File: src/rtl/ann_pkg.sv
// Shared types and helpers for the fully-connected ANN layer:
// FSM state encoding, accumulator sizing, and the ReLU/requantise/saturate step.
package ann_pkg;

    typedef enum logic [1:0] {
        S_IN   = 2'd0,
        S_MAC  = 2'd1,
        S_EMIT = 2'd2
    } state_t;

    // Product width plus growth for summing n_in terms plus one extra sign bit,
    // so the accumulator cannot overflow even with a bias preset.
    function automatic int acc_width(input int data_w, input int n_in);
        return 2 * data_w + $clog2(n_in) + 1;
    endfunction

    // ReLU, arithmetic right shift, then clamp to the positive DATA_W range.
    function automatic longint relu_sat(input longint acc, input int shift, input int data_w);
        longint s;
        longint mx;
        mx = (longint'(1) <<< (data_w - 1)) - 1;
        if (acc <= 0) return 0;
        s = acc >>> shift;
        if (s > mx) return mx;
        return s;
    endfunction

endpackage

File: src/rtl/ann_mac.sv
// Signed multiply-accumulate used by the layer: clr loads the preset value
// (zero or a scaled bias), en adds one a*b product.
module ann_mac
    import ann_pkg::*;
#(
    parameter int DATA_W = 8,
    parameter int ACC_W  = 19
) (
    input  logic                     clk,
    input  logic                     rst_n,
    input  logic                     clr,
    input  logic signed [ACC_W-1:0]  preset,
    input  logic                     en,
    input  logic signed [DATA_W-1:0] a,
    input  logic signed [DATA_W-1:0] b,
    output logic signed [ACC_W-1:0]  acc
);

    logic signed [2*DATA_W-1:0] prod;
    logic signed [ACC_W-1:0]    acc_d;
    logic signed [ACC_W-1:0]    acc_q;

    // Full-precision product and next accumulator value (clear has priority).
    always_comb begin
        prod  = (2*DATA_W)'(a) * (2*DATA_W)'(b);
        acc_d = acc_q;
        if (clr) begin
            acc_d = preset;
        end else if (en) begin
            acc_d = acc_q + ACC_W'(prod);
        end
    end

    // Accumulator register.
    always_ff @(posedge clk or negedge rst_n) begin
        if (!rst_n) begin
            acc_q <= '0;
        end else begin
            acc_q <= acc_d;
        end
    end

    assign acc = acc_q;

endmodule

File: src/rtl/ann_mac_layer.sv
// Fully-connected ANN layer: N_OUT neurons over N_IN signed inputs, one shared
// MAC, then ReLU / shift / saturate. Weights arrive on a serial config stream.
// Optional feature macro: ANN_BIAS_EN adds N_OUT bias bytes after the weights
// and presets the accumulator with each neuron's scaled bias.
module ann_mac_layer
    import ann_pkg::*;
#(
    parameter int DATA_W = 8,
    parameter int N_IN   = 4,
    parameter int N_OUT  = 4,
    parameter int SHIFT  = 4
) (
    input  logic              clk,
    input  logic              rst_n,
    input  logic              ena,
    input  logic              cfg_we,
    input  logic [DATA_W-1:0] cfg_data,
    input  logic              in_valid,
    input  logic [DATA_W-1:0] in_data,
    output logic              in_ready,
    output logic              out_valid,
    output logic [DATA_W-1:0] out_data,
    input  logic              out_ready,
    output logic              busy
);

    localparam int ACC_W = acc_width(DATA_W, N_IN);
    localparam int N_WT  = N_IN * N_OUT;
`ifdef ANN_BIAS_EN
    localparam int N_CFG = N_WT + N_OUT;
`else
    localparam int N_CFG = N_WT;
`endif
    localparam int IN_W  = $clog2(N_IN);
    localparam int K_W   = $clog2(N_IN + 1);
    localparam int J_W   = (N_OUT > 1) ? $clog2(N_OUT) : 1;
    localparam int PTR_W = $clog2(N_CFG);

    state_t                    state_q, state_d;
    logic [IN_W-1:0]           in_cnt_q, in_cnt_d;
    logic [K_W-1:0]            k_q, k_d;
    logic [J_W-1:0]            j_q, j_d;
    logic [PTR_W-1:0]          ptr_q, ptr_d;
    logic                      out_valid_q, out_valid_d;
    logic [DATA_W-1:0]         out_data_q, out_data_d;
    logic signed [DATA_W-1:0]  buf_q [N_IN];
    logic signed [DATA_W-1:0]  buf_d [N_IN];
    logic signed [DATA_W-1:0]  w_q [N_WT];
    logic signed [DATA_W-1:0]  w_d [N_WT];

    logic                      cfg_take;
    logic [IN_W-1:0]           k_sel;
    logic                      mac_clr;
    logic                      mac_en;
    logic signed [ACC_W-1:0]   mac_preset;
    logic signed [DATA_W-1:0]  mac_a;
    logic signed [DATA_W-1:0]  mac_b;
    logic signed [ACC_W-1:0]   mac_acc;

    assign in_ready  = ena && (state_q == S_IN);
    assign busy      = (state_q != S_IN);
    assign out_valid = out_valid_q;
    assign out_data  = out_data_q;

    // Config bytes are only taken while no input vector is partially loaded.
    assign cfg_take = ena && cfg_we && (state_q == S_IN) && (in_cnt_q == '0);

    // Operand select; k_sel parks at 0 on the drain cycle so indices stay in range.
    always_comb begin
        k_sel = (k_q < K_W'(N_IN)) ? k_q[IN_W-1:0] : '0;
        mac_a = buf_q[k_sel];
        mac_b = w_q[int'(j_q) * N_IN + int'(k_sel)];
    end

`ifdef ANN_BIAS_EN
    logic signed [DATA_W-1:0] b_q [N_OUT];
    logic signed [DATA_W-1:0] b_d [N_OUT];
    logic [J_W-1:0]           preset_j;

    // Preset for the neuron about to start: j=0 from S_IN, j+1 from S_EMIT.
    always_comb begin
        preset_j = '0;
        if (state_q == S_EMIT && j_q != J_W'(N_OUT - 1)) begin
            preset_j = j_q + J_W'(1);
        end
        mac_preset = ACC_W'(b_q[preset_j]) <<< SHIFT;
    end

    // Serial config writer: weights first, then biases, pointer wraps after the last bias.
    always_comb begin
        w_d   = w_q;
        b_d   = b_q;
        ptr_d = ptr_q;
        if (cfg_take) begin
            if (int'(ptr_q) < N_WT) begin
                w_d[int'(ptr_q)] = cfg_data;
            end else begin
                b_d[int'(ptr_q) - N_WT] = cfg_data;
            end
            ptr_d = (ptr_q == PTR_W'(N_CFG - 1)) ? '0 : ptr_q + PTR_W'(1);
        end
    end

    // Bias registers.
    always_ff @(posedge clk or negedge rst_n) begin
        if (!rst_n) begin
            for (int i = 0; i < N_OUT; i++) b_q[i] <= '0;
        end else begin
            b_q <= b_d;
        end
    end
`else
    assign mac_preset = '0;

    // Serial config writer: weights only, pointer wraps after the last weight.
    always_comb begin
        w_d   = w_q;
        ptr_d = ptr_q;
        if (cfg_take) begin
            w_d[int'(ptr_q)] = cfg_data;
            ptr_d = (ptr_q == PTR_W'(N_CFG - 1)) ? '0 : ptr_q + PTR_W'(1);
        end
    end
`endif

    // FSM next state: gather inputs, run N_IN MACs plus a drain cycle, emit per neuron.
    always_comb begin
        state_d     = state_q;
        in_cnt_d    = in_cnt_q;
        k_d         = k_q;
        j_d         = j_q;
        buf_d       = buf_q;
        out_valid_d = out_valid_q;
        out_data_d  = out_data_q;
        mac_clr     = 1'b0;
        mac_en      = 1'b0;
        if (ena) begin
            case (state_q)
                S_IN: begin
                    if (in_valid) begin
                        buf_d[in_cnt_q] = in_data;
                        if (in_cnt_q == IN_W'(N_IN - 1)) begin
                            in_cnt_d = '0;
                            state_d  = S_MAC;
                            j_d      = '0;
                            k_d      = '0;
                            mac_clr  = 1'b1;
                        end else begin
                            in_cnt_d = in_cnt_q + IN_W'(1);
                        end
                    end
                end
                S_MAC: begin
                    if (k_q < K_W'(N_IN)) begin
                        mac_en = 1'b1;
                        k_d    = k_q + K_W'(1);
                    end else begin
                        k_d         = '0;
                        state_d     = S_EMIT;
                        out_valid_d = 1'b1;
                        out_data_d  = DATA_W'(relu_sat(longint'(mac_acc), SHIFT, DATA_W));
                    end
                end
                S_EMIT: begin
                    if (out_ready) begin
                        out_valid_d = 1'b0;
                        if (j_q == J_W'(N_OUT - 1)) begin
                            j_d     = '0;
                            state_d = S_IN;
                        end else begin
                            j_d     = j_q + J_W'(1);
                            state_d = S_MAC;
                            mac_clr = 1'b1;
                        end
                    end
                end
                default: begin
                    state_d = S_IN;
                end
            endcase
        end
    end

    // Control, buffer and weight registers.
    always_ff @(posedge clk or negedge rst_n) begin
        if (!rst_n) begin
            state_q     <= S_IN;
            in_cnt_q    <= '0;
            k_q         <= '0;
            j_q         <= '0;
            ptr_q       <= '0;
            out_valid_q <= 1'b0;
            out_data_q  <= '0;
            for (int i = 0; i < N_IN; i++) buf_q[i] <= '0;
            for (int i = 0; i < N_WT; i++) w_q[i] <= '0;
        end else begin
            state_q     <= state_d;
            in_cnt_q    <= in_cnt_d;
            k_q         <= k_d;
            j_q         <= j_d;
            ptr_q       <= ptr_d;
            out_valid_q <= out_valid_d;
            out_data_q  <= out_data_d;
            buf_q       <= buf_d;
            w_q         <= w_d;
        end
    end

    ann_mac #(
        .DATA_W (DATA_W),
        .ACC_W  (ACC_W)
    ) u_mac (
        .clk    (clk),
        .rst_n  (rst_n),
        .clr    (mac_clr),
        .preset (mac_preset),
        .en     (mac_en),
        .a      (mac_a),
        .b      (mac_b),
        .acc    (mac_acc)
    );

endmodule

File: config.mk
export PLATFORM = ihp-sg13g2
export DESIGN_NAME = ann_mac_layer
export DESIGN_NICKNAME = d
export VERILOG_FILES = /design/src/rtl/ann_pkg.sv /design/src/rtl/ann_mac.sv /design/src/rtl/ann_mac_layer.sv
export SDC_FILE = /design/constraint.sdc
export NUM_CORES = 1
export LEC_CHECK = 0
export ABC_AREA = 1
export BUFFER_PORTS_ARGS = -buffer_cell sg13g2_buf_1
export CAP_MARGIN = 0
export CORE_ASPECT_RATIO = 1.5
export CORE_MARGIN = 20
export CORE_UTILIZATION = 64
export CTS_CLUSTER_SIZE = 6
export DETAILED_ROUTE_END_ITERATION = 6
export GPL_ROUTABILITY_DRIVEN = 0
export PLACE_DENSITY_LB_ADDON = 0.1
export REMOVE_ABC_BUFFERS = 1
export SLEW_MARGIN = 20
export SYNTH_ARGS = -nofsm -noshare
export SYNTH_HDL_FRONTEND = slang
export SYNTH_HIERARCHICAL = 1
export SYNTH_SLANG_ARGS = --single-unit
File: constraint.sdc
create_clock -name clk -period 4.35 [get_ports clk]
set_clock_uncertainty 0.15 [all_clocks]
set_input_delay 0.435 -clock clk [delete_from_list [all_inputs] [get_ports clk]]
set_output_delay 0.435 -clock clk [all_outputs]
set_load 0.02 [all_outputs]
==> results of run 1 <==
==> stage by stage <==
| stage | worst slack, ns | instances |
|---|---|---|
| floorplan | -1.04 | 1857 |
| global placement | 0.144 | 2076 |
| detailed placement | -0.000617 | 2076 |
| CTS | 0.0349 | 2133 |
| global route | -0.0514 | 2175 |
| finish | 0.283 | 2175 |
==> worst max path at each step <==
stage,from,to,depth (start not counted)
4_1_cts,k_q[0],u_mac/acc[18],46
6_report,k_q[0],u_mac/acc[18],41
3_3_place_gp,k_q[0],u_mac/acc[18],40
5_1_grt,k_q[0],u_mac/acc[18],37
2_1_floorplan,k_q[0],u_mac/acc[17],34
3_5_place_dp,k_q[0],u_mac/acc[18],37
==> layout by cell type (no fill, tap or decap), drive strengths merged <==
cell type	netlist	routed
and2	18	18
dfrbpq	200	200
tielo	1	20
nor2	99	99
a21o	23	23
a21oi	102	102
o21ai	88	88
nand2	579	579
nand4	97	97
nor2b	22	22
nand3b	2	2
mux2	8	8
xnor2	94	94
a22oi	34	34
xor2	64	64
buf	134	310
nand2b	106	106
or2	1	1
inv	162	170
nand3	131	131
nor3	7	7
==> routing by layer <==
metal   track usage [%]  share of wire (%)  vias to the layer above  wire length (um)
Metal1                -                  -                     6882                 -
Metal2             33.5                 56                     6037             29200
Metal4             1.15                9.4                        4              4870
Metal3             14.2                 34                      547             17800
Metal5                0              0.048                        -                25
==> timing repair <==
item                       in CTS  in global routing
cloned                          0                  0
setup endpoints to repair       1                  6
setup buffers                   0                 42
hold endpoints to repair        0                  0
pin swaps                       0                 39
resized for setup               2                 63
==> worst reg2reg max path: cells and delay by family, from the launching register on <==
kind	cells	stage delay [ns]
simple gates	27	1.91
xor+xnor	8	1.15
flops	1	0.22
buf+inv	5	0.42
compound gates	1	0.10
==> cell families (layout without fill, tap and decap cells) <==
| group | count (synthesis) | in the layout |
|---|---|---|
| AO/OA/AOI/OAI | 247 | 247 |
| flip-flops | 200 | 200 |
| other | 1 | 20 |
| buffers and inverters | 296 | 480 |
| AND/OR/NAND/NOR | 1062 | 1062 |
| multiplexers | 8 | 8 |
| XOR/XNOR | 158 | 158 |
==> final cells by class <==
type                            instances  area [um^2]
Tie cell                               20          145
Multi-Input combinational cell       1475        13900
Sequential cell                       200         9800
Inverter                              162          934
Timing Repair Buffer                  261         2150
Fill cell                            1993        11400
Clock buffer                           49         1500
Clock inverter                          8         43.5
==> state kept, by name (all words and copies together), names as in the netlist <==
register	count
w_q	128
buf_q	32
u_mac/acc	19
out_data	7
ptr_q	4
k_q	3
in_cnt_q	2
j_q	2
state_q	2
out_valid	1
==> impl_results.md, run 1 <==
- Synth unique cells: 35
- Top_reg_cell synth: dfrbpq_1
- DIE HEIGHT: 287 um
- Max Cap Viol: 0
- Hold Path Sink: w_q[77]
- Largest delay share family, worst path: simple AND/OR/NAND/NOR gates
- Placed cell area: 26300 um^2
- Final max-slew violation count: 0
- Width of the die: 205 um
- Hold Vio Cnt, Final: 0
- Commonest cells post-synth: nand2_1, dfrbpq_1, inv_1
- Pins over their fanout limit: 1
- Largest family of logic cells by synthesized area: simple AND/OR/NAND/NOR gates
- Worst-Margin Slew: 0.527 ns
- Reg-to-Reg End: u_mac/acc[18]
- Hold_buf cts: 0
- Netlist Area Pre-Place: 26100 um^2
- Clock latency on the worst-skew pair: 0.38 ns
- Max clock buf depth: 3
- Compound-Gate Fraction of Synth Area: 9.19%
- Status: complete, but fails checks
- Worst hold path type: in2reg
- WHS: 0.123 ns
- Detailed router's first-iteration violation count: 956
- Worst-path maximum fanout: 8
- Largest net degree at the start of global routing: 17
- CP Class: reg2reg
- Share of cells above drive strength 1: 10.4%
- Post-synthesis cell count: 1972
- Tapcell Cnt: 0
- WP buf/inv: 5
- IO Pins: 33
- Vias in the first global route: 12500
- Worst path arrival time: 4.17 ns
- Die area: 58900 um^2
- Most frequent cell after synthesis: nand2_1
- # rows: 64
- # setup viols final: 0
- Max Freq: 246 MHz
- Warnings from Yosys: 4
- Routed WL: 51.9 mm
- Failing checks: max-fanout violations
- ANT nets after route: 0
- Leading area contributor after synthesis: dfrbpq_1
- Period utilization: 93.5%
- Clock Sinks: 200
- Top cell type's share of synthesized area: 37.5%
- Vias: 13500
- Yosys reg bits: 200
- CTS root buf: buf_8
- Hold path cells: 3
- Most common cell on crit path: nand2_2
- First-pass GRT wire length: 80.5 mm
- # port buffers: 31
- Global route total overflow: 0
- CTS tree: built
- 1st-pass router iterations: 5
- Final TNS setup: 0 ns
- Startpoint Class: flop
- CTS buffer count: 49
- Post-synthesis simple-gate area fraction: 34.1%
- Post-layout util: 71.4%
- R2R Path Start: k_q[0]
- Min cycle time layout: 4.07 ns
- Top post-synthesis cells by area: dfrbpq_1, nand2_1, xnor2_1
- Starting Density: 65.6%
- Post-DP HPWL: 40.5 mm
- Slew headroom: 79.0%
- FF-to-FF path depth: 41
- Total track usage: 11.6%
- Clk slew on worst S/H paths: 0.03 ns
- Post-synthesis xor/xnor area fraction: 8.78%
- Via-to-Cell Ratio: 6.19
- Finished Cell Area: 28400 um^2
- CP max-delay cell: dfrbpq_2
- Core Box Area: 39800 um^2
- Layout net count: 2191
- Hold Crit Start: cfg_data[5]
- Critical Path End Type: flop
- Average wire per standard cell: 23.8 um
- Worst EP required: 4.46 ns
- Syn_area_per_cell: 13.3 um^2
- N_diodes: 0
- Sequential area share after synthesis: 37.5%
- R2R Setup Slk: 0.28 ns
- CTS H-tree lvls: 5
- P&R area growth vs syn: 8.81%
- Multiplexer area fraction after synthesis: 0.556%
- Slowest Stage Delay on Critical Path: 0.22 ns
- Remaining DRCs: 0
- Initial antenna violation count: 0
Power of run 1 is left out: the tool's default activity adds up to more than one toggle a clock period on the data nets, which glitch-free logic cannot reach.
==> inputs of run 2 (changes only) <==
--- a/config.mk
+++ b/config.mk
@@ -8,7 +8,7 @@
 export ABC_AREA = 1
 export BUFFER_PORTS_ARGS = -buffer_cell sg13g2_buf_1
 export CAP_MARGIN = 0
-export CORE_ASPECT_RATIO = 1.5
+export CORE_ASPECT_RATIO = 0.5
 export CORE_MARGIN = 20
 export CORE_UTILIZATION = 64
 export CTS_CLUSTER_SIZE = 6
==> impl_results.md, run 2 (synthesis gave the netlist of run 1 again) <==
- Remaining DRCs: 0 (unchanged)
- First-pass GRT wire length: 81.7 mm (+1.5%)
- Status: complete, but fails checks
- Core Box Area: 39900 um^2 (+0.12%)
- IO Pins: 33 (unchanged)
- Startpoint Class: flop
- Via-to-Cell Ratio: 6.28 (+1.4%)
- Worst hold path type: reg2reg
- Setup WS pre-CTS: 0.0308 ns (+0.0314 ns)
- Largest register FFs: 128 (unchanged)
- Global route total overflow: 0 (unchanged)
- CTS tree: built
- # setup viols final: 0 (unchanged)
- Vias: 13500 (+0.052%)
- Critical Path End Type: flop
- Clock Sinks: 200 (unchanged)
- Period utilization: 93.5% (about the same)
- Worst EP required: 4.38 ns (-0.08 ns)
- Detailed router's first-iteration violation count: 811 (-15%)
- Largest net degree at the start of global routing: 17 (unchanged)
- Width of the die: 326 um (+59%)
- # rows: 37 (-42%)
- Post-DP HPWL: 40.6 mm (+0.26%)
- Hold Vio Cnt, Final: 0 (unchanged)
- Hold path cells: 2 (-1)
- Share of cells above drive strength 1: 9.37% (-1.0 points)
- Total track usage: 11.3% (-0.29 points)
- CTS H-tree lvls: 5 (unchanged)
- Die area: 59600 um^2 (+1.1%)
- Tapcell Cnt: 0 (unchanged)
- CP Class: reg2reg
- Clk slew on worst S/H paths: 0.02 ns (about the same)
- Largest register by flop count: w_q
- Initial antenna violation count: 0 (unchanged)
- Min cycle time layout: 4.07 ns (+0.00000200 ns)
- Routed WL: 52.7 mm (+1.7%)
- DIE HEIGHT: 183 um (-36%)
- Vias in the first global route: 12900 (+3.1%)
- CTS root buf: buf_16
- FF-to-FF path depth: 37 (-9.8%)
- Layout net count: 2162 (-1.3%)
- 1st-pass router iterations: 5 (unchanged)
- Most frequent cells in the layout: nand2_1, buf_1, dfrbpq_1, inv_1, nand3_1
- Worst-path maximum fanout: 8 (unchanged)
- Layout fillers: 1926 (-3.4%)
- Final max-slew violation count: 0 (unchanged)
- Max Freq: 246 MHz (unchanged)
- Failing checks: max-fanout violations
- Worst-Margin Slew: 0.557 ns (+0.0298 ns)
- Starting Density: 65.5% (-0.078 points)
- Top flop regs: w_q x128, buf_q x32, u_mac/acc x19
- Max Cap Viol: 0 (unchanged)
- Most common cell after layout, fill and taps aside: nand2_1
- Slew headroom: 77.8% (-1.2 points)
- Clock latency on the worst-skew pair: 0.29 ns (-0.09 ns)
- Worst path arrival time: 4.09 ns (-0.08 ns)
- Slowest Stage Delay on Critical Path: 0.21 ns (about the same)
- # port buffers: 31 (unchanged)
- CP max-delay cell: dfrbpq_2
- Hold_buf cts: 0 (unchanged)
- Average wire per standard cell: 24.6 um (+3.0%)
- Final WS setup: 0.283 ns (-0.00000200 ns)
- N_diodes: 0 (unchanged)
- Max clock buf depth: 3 (unchanged)
- ANT nets after route: 0 (unchanged)
- Most common cell on crit path: nand2_2
- P&R area growth vs syn: 10.2%
- Pins over their fanout limit: 1 (unchanged)
- CTS buffer count: 49 (unchanged)
run 2: worst paths after layout:
check                         start             to  slack, ns
max reg2reg                  k_q[2]  u_mac/acc[17]       0.28
min in group asynchronous     rst_n        w_q[94]       0.37
min reg2reg                w_q[126]       w_q[126]       0.13
max in group asynchronous     rst_n       buf_q[3]       2.51
max                          k_q[2]  u_mac/acc[17]       0.28
min                        w_q[126]       w_q[126]       0.13
run 2: repair_timing:
action / CTS / global route
resized for setup: 0 / 41
setup buffers: 0 / 31
endpoints found under the setup margin: 0 / 7
run 2: stage by stage:
stage	setup TNS [ns]	hold WS [ns]	instance area [um^2]	instances	util, %
after floorplan	-8.08	0.114	24600	1857	-
after global placement	0	0.125	26100	2059	65.5
after detailed placement	0	0.127	26100	2059	65.5
after CTS	0	0.133	28400	2116	71.2
after global routing	-0.0770	0.139	28800	2146	72.2
final	0	0.131	28800	2146	72.2
run 2: layout make-up:
cell class	count	area, um^2	share of cell area (%)
clock inverters	8	43.5	0.151
tie cells	20	145	0.504
multi-input cells	1475	13800	47.9
flip-flops and latches	200	9800	34.0
clock buffers	49	2220	7.72
inverters	162	936	3.25
repair buffers	232	1860	6.44
run 2: worst max-delay path, delay by kind of cell, from the launching register on:
kind / cells / cell delay (ns)
XOR/XNOR: 10 / 1.54
AND/OR/NAND/NOR: 18 / 0.98
buffers and inverters: 7 / 0.77
AO/OA/AOI/OAI: 2 / 0.25
flip-flops: 1 / 0.21
run 2: layer usage:
layer | vias up | GRT usage (%) | routed length, um
Metal1 | 6810 | - | -
Metal2 | 6124 | 27.7 | 26400
Metal3 | 537 | 18.3 | 23000
Metal5 | - | 0 | 56
Metal4 | 6 | 0.406 | 3260
Power of run 2 is left out for the same reason.
